==> config.mk <==
export PLATFORM = ihp-sg13g2
export DESIGN_NAME = exec_wb_arbiter
export DESIGN_NICKNAME = d
export VERILOG_FILES = /design/src/rtl/exec_wb_arbiter_pkg.sv /design/src/rtl/exec_wb_arbiter_rr_arbiter.sv /design/src/rtl/exec_wb_arbiter.sv
export SDC_FILE = /design/constraint.sdc
export NUM_CORES = 1
export LEC_CHECK = 0
export BUFFER_PORTS_ARGS = -buffer_cell sg13g2_buf_1
export CORE_MARGIN = 35
export CORE_UTILIZATION = 62
export CTS_CLUSTER_SIZE = 6
export DETAILED_ROUTE_END_ITERATION = 8
export GPL_TIMING_DRIVEN = 0
export HOLD_SLACK_MARGIN = 0.08
export PLACE_DENSITY = 0.95
export SLEW_MARGIN = 20
export SYNTH_ARGS = -nofsm -noshare
export SYNTH_HDL_FRONTEND = slang
export SYNTH_SLANG_ARGS = --single-unit
==> constraint.sdc <==
create_clock -name clk -period 3.6 [get_ports clk]
set_input_delay 0.18 -clock clk [delete_from_list [all_inputs] [get_ports clk]]
set_output_delay 0.18 -clock clk [all_outputs]
set_load 0.005 [all_outputs]
==> src/rtl/exec_wb_arbiter_pkg.sv <==
// ---------------------------------------------------------------------------
// exec_wb_arbiter_pkg
// Shared definitions for the execution writeback arbiter: the per-slot state
// encoding, the default latency-counter width and the round-robin pointer
// advance helper. Also supplies fallback values for the global width macros
// when no project-wide header has defined them.
// ---------------------------------------------------------------------------
`ifndef DATA_WIDTH
`define DATA_WIDTH 32
`endif
`ifndef ROB_ID_SIZE
`define ROB_ID_SIZE 6
`endif
`ifndef DEST_ADDR_SIZE
`define DEST_ADDR_SIZE 5
`endif

package exec_wb_arbiter_pkg;

    // Lifecycle of one functional-unit slot.
    typedef enum logic [1:0] {
        SLOT_IDLE = 2'd0,
        SLOT_BUSY = 2'd1,
        SLOT_DONE = 2'd2
    } slot_state_e;

    localparam int LAT_WIDTH_DEFAULT = 4;

    // Pointer position just after a granted slot, wrapping at n-1 -> 0.
    function automatic int rr_next(input int idx, input int n);
        return (idx + 1 >= n) ? 0 : idx + 1;
    endfunction

endpackage

==> src/rtl/exec_wb_arbiter_rr_arbiter.sv <==
// ---------------------------------------------------------------------------
// rr_arbiter
// Round-robin selection over a request vector. The search starts at 'ptr' and
// walks upward with wrap-around; the first requester found wins.
// Ports:
//   req         in   N      request vector (one bit per slot)
//   ptr         in   IDX_W  slot with highest priority this cycle (< N)
//   grant       out  N      one-hot grant
//   grant_idx   out  IDX_W  index of the granted slot (0 when none)
//   grant_valid out  1      at least one request present
// ---------------------------------------------------------------------------
module rr_arbiter #(
    parameter int N     = 5,
    parameter int IDX_W = $clog2(N)
) (
    input  logic [N-1:0]     req,
    input  logic [IDX_W-1:0] ptr,
    output logic [N-1:0]     grant,
    output logic [IDX_W-1:0] grant_idx,
    output logic             grant_valid
);

    always_comb begin : search
        int idx;
        grant       = '0;
        grant_idx   = '0;
        grant_valid = 1'b0;
        idx         = 0;
        for (int k = 0; k < N; k++) begin
            idx = (int'(ptr) + k) % N;
            if (!grant_valid && req[idx]) begin
                grant_valid = 1'b1;
                grant[idx]  = 1'b1;
                grant_idx   = IDX_W'(idx);
            end
        end
    end

endmodule

==> src/rtl/exec_wb_arbiter.sv <==
// ---------------------------------------------------------------------------
// exec_wb_arbiter
// Tracks NUM_FU functional-unit slots from issue to writeback. Each slot
// counts down its issue latency, captures its unit's result, and then waits
// for a round-robin grant onto the single writeback port.
// Ports:
//   clk, reset            clock (rising edge), async active-low reset
//   issue_valid/fu/latency/rob/dest/ctrl   issue request and its tags
//   fu_result             per-unit results, slot i at [i*DATA_WIDTH +: DATA_WIDTH]
//   wb_ready              writeback consumer accepts this cycle
//   wb_valid/data/rob/dest/ctrl/fu         granted result (zero when idle)
//   fu_free               slot i can accept an issue this cycle
//   issue_err             registered pulse: last cycle's issue was dropped
// ---------------------------------------------------------------------------
`ifndef DATA_WIDTH
`define DATA_WIDTH 32
`endif
`ifndef ROB_ID_SIZE
`define ROB_ID_SIZE 6
`endif
`ifndef DEST_ADDR_SIZE
`define DEST_ADDR_SIZE 5
`endif

module exec_wb_arbiter
    import exec_wb_arbiter_pkg::*;
#(
    parameter int NUM_FU        = 5,
    parameter int DATA_WIDTH    = `DATA_WIDTH,
    parameter int ROB_SIZE      = `ROB_ID_SIZE,
    parameter int DEST_REG_SIZE = `DEST_ADDR_SIZE,
    parameter int CTRL_WIDTH    = 32,
    parameter int LAT_WIDTH     = LAT_WIDTH_DEFAULT,
    parameter int FU_IDX_W      = $clog2(NUM_FU)
) (
    input  logic                         clk,
    input  logic                         reset,
    input  logic                         issue_valid,
    input  logic [FU_IDX_W-1:0]          issue_fu,
    input  logic [LAT_WIDTH-1:0]         issue_latency,
    input  logic [ROB_SIZE-1:0]          issue_rob,
    input  logic [DEST_REG_SIZE-1:0]     issue_dest,
    input  logic [CTRL_WIDTH-1:0]        issue_ctrl,
    input  logic [NUM_FU*DATA_WIDTH-1:0] fu_result,
    input  logic                         wb_ready,
    output logic                         wb_valid,
    output logic [DATA_WIDTH-1:0]        wb_data,
    output logic [ROB_SIZE-1:0]          wb_rob,
    output logic [DEST_REG_SIZE-1:0]     wb_dest,
    output logic [CTRL_WIDTH-1:0]        wb_ctrl,
    output logic [FU_IDX_W-1:0]          wb_fu,
    output logic [NUM_FU-1:0]            fu_free,
    output logic                         issue_err
);

    slot_state_e              state_q [NUM_FU];
    slot_state_e              state_d [NUM_FU];
    logic [LAT_WIDTH-1:0]     cnt_q   [NUM_FU];
    logic [LAT_WIDTH-1:0]     cnt_d   [NUM_FU];
    logic [DATA_WIDTH-1:0]    data_q  [NUM_FU];
    logic [DATA_WIDTH-1:0]    data_d  [NUM_FU];
    logic [ROB_SIZE-1:0]      rob_q   [NUM_FU];
    logic [ROB_SIZE-1:0]      rob_d   [NUM_FU];
    logic [DEST_REG_SIZE-1:0] dest_q  [NUM_FU];
    logic [DEST_REG_SIZE-1:0] dest_d  [NUM_FU];
    logic [CTRL_WIDTH-1:0]    ctrl_q  [NUM_FU];
    logic [CTRL_WIDTH-1:0]    ctrl_d  [NUM_FU];

    logic [FU_IDX_W-1:0]      rr_ptr_q, rr_ptr_d;
    logic                     lock_q, lock_d;
    logic [FU_IDX_W-1:0]      lock_idx_q, lock_idx_d;
    logic                     issue_err_q, issue_err_d;

    logic [NUM_FU-1:0]        done_vec;
    logic [NUM_FU-1:0]        arb_grant;
    logic [FU_IDX_W-1:0]      arb_idx;
    logic                     arb_valid;
    logic [FU_IDX_W-1:0]      sel_idx;
    logic [NUM_FU-1:0]        granted;
    logic [NUM_FU-1:0]        issue_hit;
    logic                     handshake;
    logic [LAT_WIDTH-1:0]     load_lat;

    always_comb begin
        for (int i = 0; i < NUM_FU; i++) begin
            done_vec[i] = (state_q[i] == SLOT_DONE);
        end
    end

    rr_arbiter #(
        .N     (NUM_FU),
        .IDX_W (FU_IDX_W)
    ) u_rr_arbiter (
        .req         (done_vec),
        .ptr         (rr_ptr_q),
        .grant       (arb_grant),
        .grant_idx   (arb_idx),
        .grant_valid (arb_valid)
    );

    // A grant offered while the consumer stalls is pinned until it is taken,
    // so slots finishing later cannot steal the writeback port mid-stall.
    always_comb begin
        wb_valid  = arb_valid;
        sel_idx   = lock_q ? lock_idx_q : arb_idx;
        handshake = arb_valid && wb_ready;
        granted   = '0;
        for (int i = 0; i < NUM_FU; i++) begin
            granted[i] = arb_valid && (lock_q ? (lock_idx_q == FU_IDX_W'(i)) : arb_grant[i]);
        end
    end

    always_comb begin
        wb_data = '0;
        wb_rob  = '0;
        wb_dest = '0;
        wb_ctrl = '0;
        wb_fu   = '0;
        for (int i = 0; i < NUM_FU; i++) begin
            if (granted[i]) begin
                wb_data = data_q[i];
                wb_rob  = rob_q[i];
                wb_dest = dest_q[i];
                wb_ctrl = ctrl_q[i];
                wb_fu   = FU_IDX_W'(i);
            end
        end
    end

    // A DONE slot being drained this cycle is already free for a new issue.
    // Out-of-range issue_fu values match no slot and so fall through to error.
    always_comb begin
        fu_free   = '0;
        issue_hit = '0;
        for (int i = 0; i < NUM_FU; i++) begin
            fu_free[i]   = (state_q[i] == SLOT_IDLE) ||
                           ((state_q[i] == SLOT_DONE) && granted[i] && wb_ready);
            issue_hit[i] = issue_valid && (issue_fu == FU_IDX_W'(i)) && fu_free[i];
        end
        issue_err_d = issue_valid && !(|issue_hit);
        load_lat    = (issue_latency == '0) ? LAT_WIDTH'(1) : issue_latency;
    end

    // Slot lifecycle; an issue on the drain edge overrides the return to IDLE.
    always_comb begin
        for (int i = 0; i < NUM_FU; i++) begin
            state_d[i] = state_q[i];
            cnt_d[i]   = cnt_q[i];
            data_d[i]  = data_q[i];
            rob_d[i]   = rob_q[i];
            dest_d[i]  = dest_q[i];
            ctrl_d[i]  = ctrl_q[i];
            case (state_q[i])
                SLOT_BUSY: begin
                    if (cnt_q[i] == LAT_WIDTH'(1)) begin
                        state_d[i] = SLOT_DONE;
                        cnt_d[i]   = '0;
                        data_d[i]  = fu_result[i*DATA_WIDTH +: DATA_WIDTH];
                    end else begin
                        cnt_d[i] = cnt_q[i] - LAT_WIDTH'(1);
                    end
                end
                SLOT_DONE: begin
                    if (granted[i] && wb_ready) begin
                        state_d[i] = SLOT_IDLE;
                    end
                end
                SLOT_IDLE: begin
                    state_d[i] = SLOT_IDLE;
                end
                default: begin
                    state_d[i] = SLOT_IDLE;
                end
            endcase
            if (issue_hit[i]) begin
                state_d[i] = SLOT_BUSY;
                cnt_d[i]   = load_lat;
                rob_d[i]   = issue_rob;
                dest_d[i]  = issue_dest;
                ctrl_d[i]  = issue_ctrl;
            end
        end
    end

    always_comb begin
        rr_ptr_d   = rr_ptr_q;
        lock_d     = arb_valid && !wb_ready;
        lock_idx_d = sel_idx;
        if (handshake) begin
            rr_ptr_d = FU_IDX_W'(rr_next(int'(sel_idx), NUM_FU));
        end
    end

    always_ff @(posedge clk or negedge reset) begin
        if (!reset) begin
            for (int i = 0; i < NUM_FU; i++) begin
                state_q[i] <= SLOT_IDLE;
                cnt_q[i]   <= '0;
                data_q[i]  <= '0;
                rob_q[i]   <= '0;
                dest_q[i]  <= '0;
                ctrl_q[i]  <= '0;
            end
            rr_ptr_q    <= '0;
            lock_q      <= 1'b0;
            lock_idx_q  <= '0;
            issue_err_q <= 1'b0;
        end else begin
            for (int i = 0; i < NUM_FU; i++) begin
                state_q[i] <= state_d[i];
                cnt_q[i]   <= cnt_d[i];
                data_q[i]  <= data_d[i];
                rob_q[i]   <= rob_d[i];
                dest_q[i]  <= dest_d[i];
                ctrl_q[i]  <= ctrl_d[i];
            end
            rr_ptr_q    <= rr_ptr_d;
            lock_q      <= lock_d;
            lock_idx_q  <= lock_idx_d;
            issue_err_q <= issue_err_d;
        end
    end

    assign issue_err = issue_err_q;

endmodule

After elaboration in Yosys (flattened, before gate mapping)

Cells that the tools add are included.

Equality and inequality tests: 33
Bitwise operators: 4
$lt $le $gt $ge: 11
Multiply operators: 0
Multiplexer cells: 107
Shift operators: 0
Reduce and logical (&&, ||, !) cells: 77
Divide/modulo/power cells: 5
Add/subtract/negate cells: 10

Operators with widths:

| operator                | number |
|---|---|
| $mux W32                | 10 |
| $ge A32 B1 Y1 const B   | 5 |
| $lt A32 B5 Y1 const B   | 5 |
| $mod A32 B4 Y32 const B | 4 |
| $mux W4                 | 16 |
| $mux W5                 | 10 |
| $logic_and A1 B1 Y1     | 42 |
| $mod A4 B4 Y32 const B  | 1 |
| $mux W2                 | 15 |
| $mux W3                 | 10 |
| $mux W6                 | 5 |
| $ne A3 B3 Y1 const B    | 10 |
| $mux W1                 | 26 |
| $eq A4 B1 Y1 const B    | 5 |
| $or A5 B5 Y5            | 4 |
| $pmux W2 S2             | 5 |
| $reduce_and A2 Y1       | 10 |
| $sub A4 B1 Y4 const B   | 5 |
| $bmux W1 S3             | 5 |
| $demux W1 S3            | 5 |
| $eq A3 B2 Y1 const B    | 4 |
| $eq A2 B1 Y1 const B    | 5 |
| $eq A2 B2 Y1 const B    | 5 |
| $logic_not A2 Y1        | 5 |
| 12 further kinds        | 30 |

Output and inout bits: 85
Bits in latches: 0
Memories: 0
Word-level logic and storage cells: 281
Memory bits (read-only): 0
Memory bits (writable): 0
Register bits after elaboration: 413
Input port bits: 214

Longest topological paths before layout

Gate-level depths: netlist of the first run.

Depth after elaboration: 26
Depth in mapped cells: 18
Gate-level depth less buffers: 9

Modules after synthesis

A second synthesis of the first run with hierarchy kept.

Cell total of the unflattened synthesis: 1676
Area, all modules: 35983.6 sq um

By module, submodules not included:

| module          | cells each | instances | area an instance (sq um) | sequential area each (sq um) |
|---|---|---|---|---|
| exec_wb_arbiter | 1494       | 1         | 34187.7                  | 20232.4 |
| rr_arbiter      | 182        | 1         | 1795.9                   | 0.0 |

Least setup slack after synthesis of the first run

Ideal clock, no wire load.

Path kind: reg2reg
From: reg rr_ptr_q[2]
To: reg ctrl_q[55] (netlist name)
Arrival time: 1.939 ns
Period minus slack after synthesis: 2.061 ns
Buffers on the path: 7
Required time: 3.478 ns
Stages on the path, launching flop included: 17
Setup slack: 1.539 ns
Library setup time: 0.122 ns
Cell sequence: dfrbpq_1 -> buf_8 -> buf_16 -> inv_1 -> buf_8 -> mux4_1 -> mux2_1 -> a221oi_1 -> buf_8 -> and4_1 -> nor4_2 -> nand3b_1 -> a21oi_2 -> buf_8 -> buf_16 -> buf_16 -> mux2_1

Longest elaborated chain between the ends: 23
Elaborated cells between the ends (all ways): 77
Those cells by class: add/sub (4); div (5); order compare (10); mux (36); bitwise (4); reduce/logical (18)

RTL lines:

| item                                                     | line                   | RTL |
|---|---|---|
| from (decl)                                              | exec_wb_arbiter.sv:69  | `logic [FU_IDX_W-1:0] rr_ptr_q, rr_ptr_d;` |
| from (signal assigned)                                   | exec_wb_arbiter.sv:217 | `rr_ptr_q <= rr_ptr_d;` |
| branches (longest 18 deep; another with $mod A32 B4 Y32) | -                      |  |
| $logic_and A1 B1 Y1 *                                    | exec_wb_arbiter.sv:109 | `granted[i] = arb_valid && (lock_q ? (lock_idx_q == FU_IDX_W'(i)) : arb_grant[i]);` |
| $logic_and A1 B1 Y1 * (2 in series)                      | exec_wb_arbiter.sv:137 | `((state_q[i] == SLOT_DONE) && granted[i] && wb_ready);` |
| $logic_or A1 B1 Y1 *                                     | exec_wb_arbiter.sv:136 | `fu_free[i] = (state_q[i] == SLOT_IDLE) \|\|` |
| $logic_and A1 B1 Y1 *                                    | exec_wb_arbiter.sv:138 | `issue_hit[i] = issue_valid && (issue_fu == FU_IDX_W'(i)) && fu_free[i];` |
| to (signal, indexed assignment)                          | exec_wb_arbiter.sv:215 | `ctrl_q[i] <= ctrl_d[i];` |
| to (decl)                                                | exec_wb_arbiter.sv:66  | `logic [CTRL_WIDTH-1:0] ctrl_q [NUM_FU];` |

Every way passes the cells marked *. The select of a mux whose other input is x is not followed.
A chain may end at the register's enable or synchronous reset.

Worst setup path in the final report of the first run

From: reg rr_ptr_q[1]
To: out wb_data[17]

Longest elaborated chain between the ends: 24
Elaborated cells between the ends (all ways): 86
Those cells by class: add/sub (4); div (5); order compare (10); mux (45); bitwise (4); reduce/logical (18)

RTL lines:

| item                                                     | line                   | RTL |
|---|---|---|
| branches (longest 23 deep; another with $mod A32 B4 Y32) | -                      |  |
| $mux W32 *                                               | exec_wb_arbiter.sv:120 | `if (granted[i]) begin` |
| to (decl)                                                | exec_wb_arbiter.sv:47  | `output logic [DATA_WIDTH-1:0] wb_data,` |

Marked as above.

==> impl_metrics.csv, run 1 <==
group,metric,value,unit
status,status,"finished with violations",
status,violations,"max-fanout violations",
synth,synth-seq-area-share,55.85,%
global_routing,first_global_vias,18040,
die,core-area,57500,um2
timing,setup_violations,0,
clock_tree,root_buffer,"sg13g2_buf_8",
routing,avgViaCountPerCell,7.960,
timing,max_freq,286.3,MHz
routing,detail_route.first_pass.iterations,5,
global_routing,global_route.overflow_total,0,
synth,post_synth_main_area_contributors,"sg13g2_dfrbpq_1 (56%), sg13g2_mux2_1 (20%), sg13g2_a22oi_1 (4.9%)",
global_routing,grt_start_max_net_pins,17,
timing,finalMaxSlewViolations,0,
timing,clock_tree_skew_after_final_layout,0.01479,ns
cells_and_area,layout-drive-gt1-share,11.44,%
routing,dr_wl_metal3,45.38,mm
timing,min_period_over_period,97.03,%
synth,synthDominantCellAreaShare,55.85,%
place,place.detailed.hpwl,71.77,mm
clock_tree,tritoncts_num_sinks,413,
place,placement.io_buffers,250,
synth,mappedNetlistArea,36230,um2
synth,yosysTopAreaCell,"sg13g2_dfrbpq_1",
synth,count_of_yosys_warnings_during_synthesis,1,
timing,hold_viol,0,
die,die_ht,311.7,um
clock_tree,tritoncts,"built",
synth,synth-seq-cells,413,
routing,route.antenna.remaining_nets,0,
global_routing,grt_usage,15.16,%
timing,whs,0.1216,ns
routing,routed_wirelength,119.6,mm
cells_and_area,area_growth,30.53,%
routing,drc,0,
die,die-area,97180,um2
die,die_w,311.7,um
cells_and_area,final_cell_area,47290,um2
critical_path,cp-end-kind,"primary output",
synth,yosysMostFrequentCell,"sg13g2_dfrbpq_1",
critical_path,setup.worst_path.start_class,"flip-flop",
critical_path,critical_path_required,3.42,ns
power,cellPowerDensity,523.3,nW/um2
global_routing,grt_antenna_before_repair,1,
clock_tree,clkSlewWorstSetupHoldPaths,0.02,ns
place,gp_routability_congestion,0.6068,
timing,minimum_clock_period,3.493,ns
routing,dr.max_layer_used,"Metal5",
clock_tree,insertion_delay,0.41,ns
timing,worst_slew_pin_slew,0.4207,ns
critical_path,worst_path_arrival_time,3.31,ns
clock_tree,cts_inserted_buffers,86,
die,pin_count,299,
routing,post_drt_wl_per_cell,50.29,um
place,post_dp_cell_area,39260,um2
die,tap_cells,0,
critical_path,cp_max_fo,8,
clock_tree,ctsHtreeMaxLevel,4,
routing,metal4WireLength,17.45,mm
synth,yosys.cell_types.count,36,
synth,net_count_after_synthesis,1860,
synth,post_synth_most_frequent_cells,"sg13g2_dfrbpq_1 (413), sg13g2_mux2_1 (397), sg13g2_a22oi_1 (163)",
critical_path,criticalPathCategory,"flip-flop to primary output",
power,irDropWorstVdd,7392,uV
clock_tree,clock_tree.buffer_depth,3,
routing,drtIter0Drc,2072,
power,leakagePower,1195,nW
die,placement_rows,63,
synth,syn_area_per_cell,22.01,um2
routing,detailroute.via_count,18930,
die,starting_density,63.02,%
synth,ys_dominant_reg_cell,"sg13g2_dfrbpq_1",
timing,max_slew_margin,83.22,%
global_routing,wire_length_of_the_first_global_routing_pass,165.0,mm
timing,fanout_violations,1,
flow_run,timing.max_cap.violations,0,
worst_hold_path,min_path_type,"primary input to flip-flop",
synth,syn-instance-count,1646,
power,fin_total_pwr,24.75,mW
routing,detail_route.wirelength.metal2,56.46,mm
cells_and_area,fin_nets,2581,
## worst paths after layout
path                                  startpoint     endpoint  slack (ns)  cells after the start
worst min register to register        ctrl_q[99]   ctrl_q[99]        0.32                      1
worst min-delay path            issue_latency[3]    cnt_q[19]        0.12                      3
max in group asynchronous                  reset   data_q[22]        2.20                      6
worst max-delay path                 rr_ptr_q[1]  wb_data[17]        0.11                     21
worst max register to register       rr_ptr_q[1]  ctrl_q[100]        0.15                     22
min in group asynchronous                  reset   ctrl_q[78]        0.42                      3
## kinds of logic after synthesis
logic type | count (synthesis) | synth area share (%)
muxes | 401 | 20.30
and+or+nand+nor | 339 | 8.214
DFF | 413 | 55.85
buffers and inverters | 232 | 7.693
xor gates and xnor gates | 17 | 0.6812
AOI/OAI and AO/OA | 244 | 7.255
## through the flow
stage,TNS (ns),util [%],setup slack [ns],std cells
CTS,0,81.90,0.002298,2372
finish,0,82.25,0.1071,2378
global placement,-2368.34,66.17,-5.907,1896
floorplan,0,-,1.539,1646
global route,-0.4301,82.25,-0.03697,2378
detailed placement,-0.6146,68.28,-0.08490,2063
## cells in the final DEF (no fill, tap or decap), types with 11 or more instances in the layout
cell type / synthesis / final
sg13g2_a221oi_1: 14 / 14
sg13g2_o21ai_1: 32 / 32
sg13g2_inv_1: 20 / 20
sg13g2_buf_2: 41 / 66
sg13g2_nor3_1: 17 / 15
sg13g2_nand2_1: 106 / 106
sg13g2_mux2_1: 397 / 397
sg13g2_buf_4: 35 / 51
sg13g2_buf_16: 8 / 104
sg13g2_dfrbpq_1: 413 / 413
sg13g2_nor4_1: 11 / 11
sg13g2_and2_1: 14 / 14
sg13g2_a22oi_1: 163 / 163
sg13g2_nor2b_1: 15 / 15
sg13g2_buf_1: 96 / 480
sg13g2_buf_8: 31 / 33
sg13g2_a21oi_1: 24 / 23
sg13g2_nand2b_1: 24 / 24
sg13g2_nor2_1: 28 / 28
sg13g2_nand3_1: 86 / 86
sg13g2_dlygate4sd3_1: 0 / 207
## power breakdown
part	switching (mW)	internal (mW)
clock network	1.80	3.89
logic	4.86	3.79
registers	1.08	9.34
## sequential cells by signal, summed over array words and instances (netlist names)
register / count
ctrl_q: 160
data_q: 160
rob_q: 30
dest_q: 25
cnt_q: 20
state_q: 10
lock_idx_q: 3
rr_ptr_q: 3
issue_err: 1
lock_q: 1
## layout make-up
cell class | instances | area [um2]
flip-flops and latches | 413 | 20230
plain buffers | 211 | 2687
diodes | 1 | 5.443
inverters | 21 | 117.9
fillers | 1604 | 10200
repair buffers | 633 | 6633
clock inverters | 1 | 5.443
multi-input cells | 1001 | 13230
clock buffers | 97 | 4378
## critical path, stage by stage, from the launching register on
cell and delay [ns]:
sg13g2_dfrbpq_1 0.16, sg13g2_buf_4 0.08, sg13g2_buf_8 0.08, sg13g2_buf_1 0.16
sg13g2_inv_2 0.09, sg13g2_buf_2 0.11, sg13g2_buf_2 0.15, sg13g2_nand3_1 0.10
sg13g2_buf_2 0.13, sg13g2_a221oi_1 0.26, sg13g2_buf_8 0.14, sg13g2_buf_4 0.11
sg13g2_nand2_2 0.09, sg13g2_and2_1 0.12, sg13g2_buf_2 0.10, sg13g2_buf_4 0.09
sg13g2_buf_4 0.12, sg13g2_buf_2 0.11, sg13g2_buf_2 0.14, sg13g2_a22oi_1 0.25
sg13g2_nand3_1 0.17, sg13g2_buf_1 0.14
## repair_timing
action,CTS,global route
setup buffers,5,4
setup endpoints to repair,83,86
endpoints found under the hold margin,376,1
hold buffers,206,1
resized for setup,22,41
pin swaps,9,14
## layer usage
metal	vias to the layer above	global-route usage, %
Metal1	7682	-
Metal4	61	3.390
Metal2	9362	38.85
Metal5	-	0
Metal3	1825	20.56
(Power assumes the default switching activity.)
==> inputs of run 2 (changes only) <==
--- a/config.mk
+++ b/config.mk
@@ -5,6 +5,7 @@
 export SDC_FILE = /design/constraint.sdc
 export NUM_CORES = 1
 export LEC_CHECK = 0
+export ABC_AREA = 1
 export BUFFER_PORTS_ARGS = -buffer_cell sg13g2_buf_1
 export CORE_MARGIN = 35
 export CORE_UTILIZATION = 62
==> impl_metrics.csv, run 2 <==
group,metric,value,unit
status,status,"finished with violations",
status,violations,"max-fanout violations",
routing,detailroute.via_count,22320,
routing,avgViaCountPerCell,8.083,
global_routing,global_route.overflow_total,0,
synth,ys_dominant_reg_cell,"sg13g2_dfrbpq_1",
worst_hold_path,min_path_type,"primary input to flip-flop",
cells_and_area,fin_util,82.73,%
die,die_w,311.3,um
synth,syn_area_per_cell,18.34,um2
synth,yosysMostFrequentCell,"sg13g2_dfrbpq_1",
die,core-area,57380,um2
cells_and_area,antenna-diode-count,0,
place,gp_routability_congestion,0.6244,
synth,syn-instance-count,1969,
cells_and_area,layout.area.seq,20230,um2
worst_hold_path,hold_depth,3,
timing,min_period_over_period,99.44,%
cells_and_area,multi_input_area,12940,um2
critical_path,cp-end-kind,"primary output",
critical_path,cp_max_fo,8,
timing,unrepaired_setup_endpoints_after_global_routing,"yes",
global_routing,first_global_vias,20540,
global_routing,grt_antenna_before_repair,0,
clock_tree,cts_inserted_buffers,86,
synth,mappedNetlistArea,36110,um2
die,tap_cells,0,
timing,fanout_violations,1,
synth,yosysTopAreaCell,"sg13g2_dfrbpq_1",
clock_tree,tritoncts_num_sinks,413,
critical_path,rr_worst_depth,27,
cells_and_area,layout.cells.most_common,"sg13g2_buf_1",
cells_and_area,area_growth,31.45,%
timing,worst_slew_pin_slew,0.4628,ns
clock_tree,tritoncts,"built",
die,die-area,96940,um2
synth,yosys.cell_types.count,28,
die,placement_rows,63,
routing,drtIter0Drc,3207,
worst_hold_path,min-delay-start,"issue_ctrl[29]",
critical_path,rr_startpoint,"rr_ptr_q[0]",
critical_path,critical_path_required,3.42,ns
die,pin_count,299,
clock_tree,root_buffer,"sg13g2_buf_8",
timing,clock_tree_skew_after_final_layout,0.03236,ns
timing,hold_viol,0,
worst_hold_path,timing.hold.worst_endpoint,"ctrl_q[29]",
flow_run,timing.max_cap.violations,0,
clock_tree,clkSlewWorstSetupHoldPaths,0.02,ns
cells_and_area,final_cell_mix,"sg13g2_buf_1 (522), sg13g2_dfrbpq_1 (413), sg13g2_nand2_1 (382), sg13g2_o21ai_1 (246), sg13g2_dlygate4sd3_1 (202)",
synth,synth-seq-area-share,56.03,%
routing,drc,0,
routing,routed_wirelength,136.6,mm
global_routing,wire_length_of_the_first_global_routing_pass,186.4,mm
clock_tree,ctsHtreeMaxLevel,4,
clock_tree,insertion_delay,0.42,ns
cells_and_area,layout-drive-gt1-share,10.03,%
critical_path,setup.worst_path.start_class,"flip-flop",
critical_path,crit-reg2reg-capture,"ctrl_q[50]",
global_routing,grt_start_max_net_pins,17,
routing,detail_route.first_pass.iterations,5,
timing,final.setup.tns,0,ns
timing,max_slew_margin,81.54,%
synth,net_count_after_synthesis,2183,
clock_tree,clock_tree.buffer_depth,3,
die,starting_density,62.94,%
synth,synthDominantCellAreaShare,56.03,%
timing,setup_violations,0,
timing,minimum_clock_period,3.580,ns
synth,post_synth_most_frequent_cells,"sg13g2_dfrbpq_1 (413), sg13g2_nand2_1 (383), sg13g2_o21ai_1 (246)",
routing,post_drt_wl_per_cell,49.44,um
critical_path,worst_path_arrival_time,3.40,ns
timing,max_freq,279.3,MHz
synth,synth-seq-cells,413,
cells_and_area,filler_cell_count,1504,
synth,post_synth_main_area_contributors,"sg13g2_dfrbpq_1 (56%), sg13g2_mux2_1 (8.0%), sg13g2_nand2_1 (7.7%)",
timing,whs,0.1091,ns
cells_and_area,fin_nets,2966,
die,die_ht,311.3,um
timing,finalMaxSlewViolations,0,
critical_path,regToRegSetupSlack,0.20,ns
place,placement.io_buffers,297,
place,place.detailed.hpwl,80.89,mm
cells_and_area,reg_top3,"ctrl_q: 160 flops, data_q: 160 flops, rob_q: 30 flops",
critical_path,criticalPathCategory,"flip-flop to primary output",
global_routing,grt_usage,17.19,%
synth,count_of_yosys_warnings_during_synthesis,1,
routing,route.antenna.remaining_nets,0,
-- run 2: kinds of logic (layout without fill, tap and decap cells) --
group / count (synthesis) / count (layout) / share of synthesized area (%)
compound gates: 345 / 345 / 9.056
buf+inv: 249 / 1042 / 8.160
mux: 160 / 160 / 8.039
simple gates: 790 / 790 / 18.23
flops: 413 / 413 / 56.03
xor+xnor: 12 / 12 / 0.4824
-- run 2: what timing repair did --
| action | in CTS | in global routing |
|---|---|---|
| pin swaps | 4 | 9 |
| hold endpoints to repair | 347 | 4 |
| setup endpoints to repair | 60 | 72 |
| resized for setup | 11 | 25 |
| setup buffers | 0 | 3 |
| hold buffers | 201 | 1 |
-- run 2: routing by layer --
metal   wire, um  vias to the layer above  track usage [%]
Metal1         -                     8671                -
Metal2     55890                    10640            40.94
Metal3     53650                     2812            24.43
Metal4     25420                      205            5.293
Metal5      1591                        -           0.2489
-- run 2: worst max-delay path by stage --
stage | start | endpoint | slack [ns] | cells past startpoint
floorplan | rr_ptr_q[0] | ctrl_q[32] | 1.52 | 25
global placement | reset | data_q[153] | -6.01 | 1
detailed placement | rr_ptr_q[0] | wb_rob[4] | 0.13 | 25
CTS | rr_ptr_q[0] | wb_data[23] | 0.003 | 25
global route | rr_ptr_q[0] | wb_data[19] | -0.04 | 25
finish | rr_ptr_q[0] | wb_data[18] | 0.02 | 25
-- run 2: worst max-delay path: stages, from the launching register on --
cell and delay, ns:
sg13g2_dfrbpq_1 0.18, sg13g2_buf_8 0.08, sg13g2_xor2_1 0.12, sg13g2_buf_8 0.10
sg13g2_buf_2 0.12, sg13g2_nor2_2 0.16, sg13g2_inv_4 0.07, sg13g2_nand2_2 0.05
sg13g2_nand2_1 0.08, sg13g2_nand3_1 0.06, sg13g2_nand2b_1 0.13, sg13g2_a21oi_2 0.11
sg13g2_nand2_2 0.09, sg13g2_nor2_2 0.10, sg13g2_inv_2 0.05, sg13g2_buf_8 0.08
sg13g2_buf_2 0.15, sg13g2_nand2_1 0.08, sg13g2_inv_2 0.10, sg13g2_buf_4 0.11
sg13g2_buf_4 0.12, sg13g2_buf_2 0.12, sg13g2_buf_4 0.13, sg13g2_a22oi_1 0.16
sg13g2_nand4_1 0.29, sg13g2_buf_2 0.16
-- run 2: final cells by class --
class | instances | share of cell area (%)
plain buffers | 154 | 5.019
clock buffers | 97 | 9.223
clock inverters | 1 | 0.01147
inverters | 95 | 1.196
multi-input cells | 1307 | 27.27
flip-flops and latches | 413 | 42.62
repair buffers | 695 | 14.66
-- run 2: stage by stage --
step	area, um2	worst slack, ns	instances
final	47470	0.02025	2762
after global routing	47470	-0.03724	2762
after CTS	47360	0.003412	2758
after global placement	38270	-6.006	2266
after detailed placement	39670	0.1257	2459
after floorplan	36110	1.523	1969
Power of run 2 is left out: the tool's default activity adds up to more than one toggle a clock period on the data nets, which glitch-free logic cannot reach.
==> inputs of run 3 (changes only) <==
--- a/config.mk
+++ b/config.mk
@@ -8,12 +8,12 @@
 export ABC_AREA = 1
 export BUFFER_PORTS_ARGS = -buffer_cell sg13g2_buf_1
 export CORE_MARGIN = 35
-export CORE_UTILIZATION = 62
+export CORE_UTILIZATION = 57
 export CTS_CLUSTER_SIZE = 6
 export DETAILED_ROUTE_END_ITERATION = 8
 export GPL_TIMING_DRIVEN = 0
 export HOLD_SLACK_MARGIN = 0.08
-export PLACE_DENSITY = 0.95
+export PLACE_DENSITY = 0.93
 export SLEW_MARGIN = 20
 export SYNTH_ARGS = -nofsm -noshare
 export SYNTH_HDL_FRONTEND = slang
==> constraint.sdc (replaced) <==
create_clock -name clk -period 3.9 [get_ports clk]
set_input_delay 0.195 -clock clk [delete_from_list [all_inputs] [get_ports clk]]
set_output_delay 0.195 -clock clk [all_outputs]
set_load 0.005 [all_outputs]
==> impl_metrics.csv, run 3 (synthesized netlist as in run 2, its figures left out) <==
group,metric,value,unit
routing,detailroute.via_count,21380,
routing,route.antenna.remaining_nets,0,
critical_path,worst_path_most_repeated_cell,"sg13g2_nand2_1",
critical_path,criticalPathCategory,"flip-flop to primary output",
critical_path,critical_path_required,3.70,ns
timing,min_period_over_period,94.65,%
timing,setup_slack,0.2088,ns
global_routing,global_route.overflow_total,0,
status,violations,"max-fanout violations",
cells_and_area,final_cell_area,47370,um2
cells_and_area,final_cell_mix,"sg13g2_buf_1 (540), sg13g2_dfrbpq_1 (413), sg13g2_nand2_1 (383), sg13g2_o21ai_1 (246), sg13g2_dlygate4sd3_1 (202)",
worst_hold_path,min_path_type,"primary input to flip-flop",
flow_run,timing.max_cap.violations,0,
place,place.detailed.hpwl,81.26,mm
routing,post_drt_wl_per_cell,46.39,um
timing,max_slew_margin,81.50,%
critical_path,endpoint,"wb_data[24]",
place,placement.io_buffers,297,
routing,drtIter0Drc,2614,
clock_tree,ctsHtreeMaxLevel,4,
clock_tree,root_buffer,"sg13g2_buf_8",
critical_path,rr_worst_depth,27,
die,tap_cells,0,
place,dp.cells,2458,
global_routing,grt_antenna_before_repair,0,
cells_and_area,area_growth,31.16,%
die,starting_density,58.44,%
critical_path,stage_delay_of_the_slowest_cell_on_the_critical_path,0.22,ns
timing,finalMaxSlewViolations,0,
routing,avgViaCountPerCell,7.748,
routing,detail_route.first_pass.iterations,7,
status,status,"finished with violations",
critical_path,critical_path.startpoint,"rr_ptr_q[0]",
critical_path,regToRegSetupSlack,0.67,ns
die,die_w,321.7,um
global_routing,first_global_vias,19910,
cells_and_area,reg_top3,"ctrl_q: 160 flops, data_q: 160 flops, rob_q: 30 flops",
clock_tree,tritoncts_num_sinks,413,
timing,fanout_violations,1,
cells_and_area,layout.cells.most_common,"sg13g2_buf_1",
timing,hold_viol,0,
place,gp_routability_congestion,0.6088,
timing,clock_tree_skew_after_final_layout,0.01306,ns
clock_tree,clkSlewWorstSetupHoldPaths,0.02,ns
cells_and_area,filler_cell_count,2011,
critical_path,rr_startpoint,"rr_ptr_q[0]",
timing,unrepaired_setup_endpoints_after_global_routing,"no",
cells_and_area,layout-drive-gt1-share,9.170,%
global_routing,wire_length_of_the_first_global_routing_pass,179.1,mm
place,post_dp_cell_area,39660,um2
place,dp_worst_setup_slack,0.4102,ns
global_routing,grt_start_max_net_pins,17,
clock_tree,tritoncts,"built",
die,pin_count,299,
timing,setup_violations,0,
critical_path,setup.worst_path.start_class,"flip-flop",
clock_tree,insertion_delay,0.42,ns
critical_path,path_depth,28,
clock_tree,clock_tree.buffer_depth,3,
timing,max_freq,270.9,MHz
global_routing,grt_usage,15.53,%
critical_path,number_of_buffers_and_inverters_on_the_critical_path,12,
critical_path,cp-end-kind,"primary output",
critical_path,path_delay_family,"buffers and inverters",
critical_path,worst_path_arrival_time,3.50,ns
critical_path,slowest_cell_on_the_critical_path,"sg13g2_buf_2",
cells_and_area,fin_nets,2963,
die,die_ht,321.7,um
die,core-area,61800,um2
die,placement_rows,65,
routing,drc,0,
die,die-area,103500,um2
routing,routed_wirelength,128.0,mm
clock_tree,cts_inserted_buffers,86,
cells_and_area,layout_cells_excl_fill,2759,
timing,minimum_clock_period,3.691,ns
cells_and_area,antenna-diode-count,0,
critical_path,crit-reg2reg-capture,"ctrl_q[68]",
critical_path,cp_max_fo,8,
timing,worst_slew_pin_slew,0.4640,ns
[run 3: cell count changes in the layout (fill, tap and decap cells not counted), sizes merged]
cell  change
buf       -3
[run 3: area by class of cell]
type / count / area, um2 / area share (%)
flip-flops and latches: 413 / 20230 / 42.71
multi-input cells: 1307 / 12930 / 27.31
repair buffers: 692 / 6868 / 14.50
clock buffers: 97 / 4378 / 9.243
plain buffers: 154 / 2382 / 5.030
inverters: 95 / 566.1 / 1.195
clock inverters: 1 / 5.443 / 0.01149
[run 3: worst min path at each step]
| stage | to | cells after the start | startpoint |
|---|---|---|---|
| 6_report | dest_q[15] | 3 | issue_dest[0] |
| 5_1_grt | dest_q[15] | 3 | issue_dest[0] |
| 4_1_cts | dest_q[10] | 3 | issue_dest[0] |
| 3_5_place_dp | rob_q[1] | 2 | rob_q[1] |
| 3_3_place_gp | rob_q[6] | 2 | rob_q[6] |
| 2_1_floorplan | lock_q | 1 | wb_ready |
[run 3: per-layer routing]
metal	vias up	track usage (%)	routed length, um
Metal1	8690	-	-
Metal2	10290	37.42	55320
Metal3	2273	22.96	53070
Metal4	124	3.539	18670
Metal5	-	0	928
[run 3: timing repair]
| action | CTS | global route |
|---|---|---|
| setup buffers | 0 | 1 |
| pin swaps | 0 | 5 |
| gates resized for setup | 1 | 7 |
| endpoints found under the setup margin | 35 | 59 |
| hold buffers | 202 | 0 |
| endpoints found under the hold margin | 338 | 0 |
[run 3: tightest hold or removal path, delay by kind of cell]
kind	cells	cell delay [ns]
AOI/OAI and AO/OA	1	0.09
buffers and inverters	2	0.19
[run 3: through the flow]
step	TNS [ns]	hold slack, ns	utilization, %
6_report	0	0.1052	76.65
3_5_place_dp	0	0.2813	64.18
2_1_floorplan	0	0.2509	-
3_3_place_gp	-2323.73	0.2770	61.93
4_1_cts	0	0.08460	76.61
5_1_grt	0	0.09166	76.65
Power of run 3 is left out for the same reason.
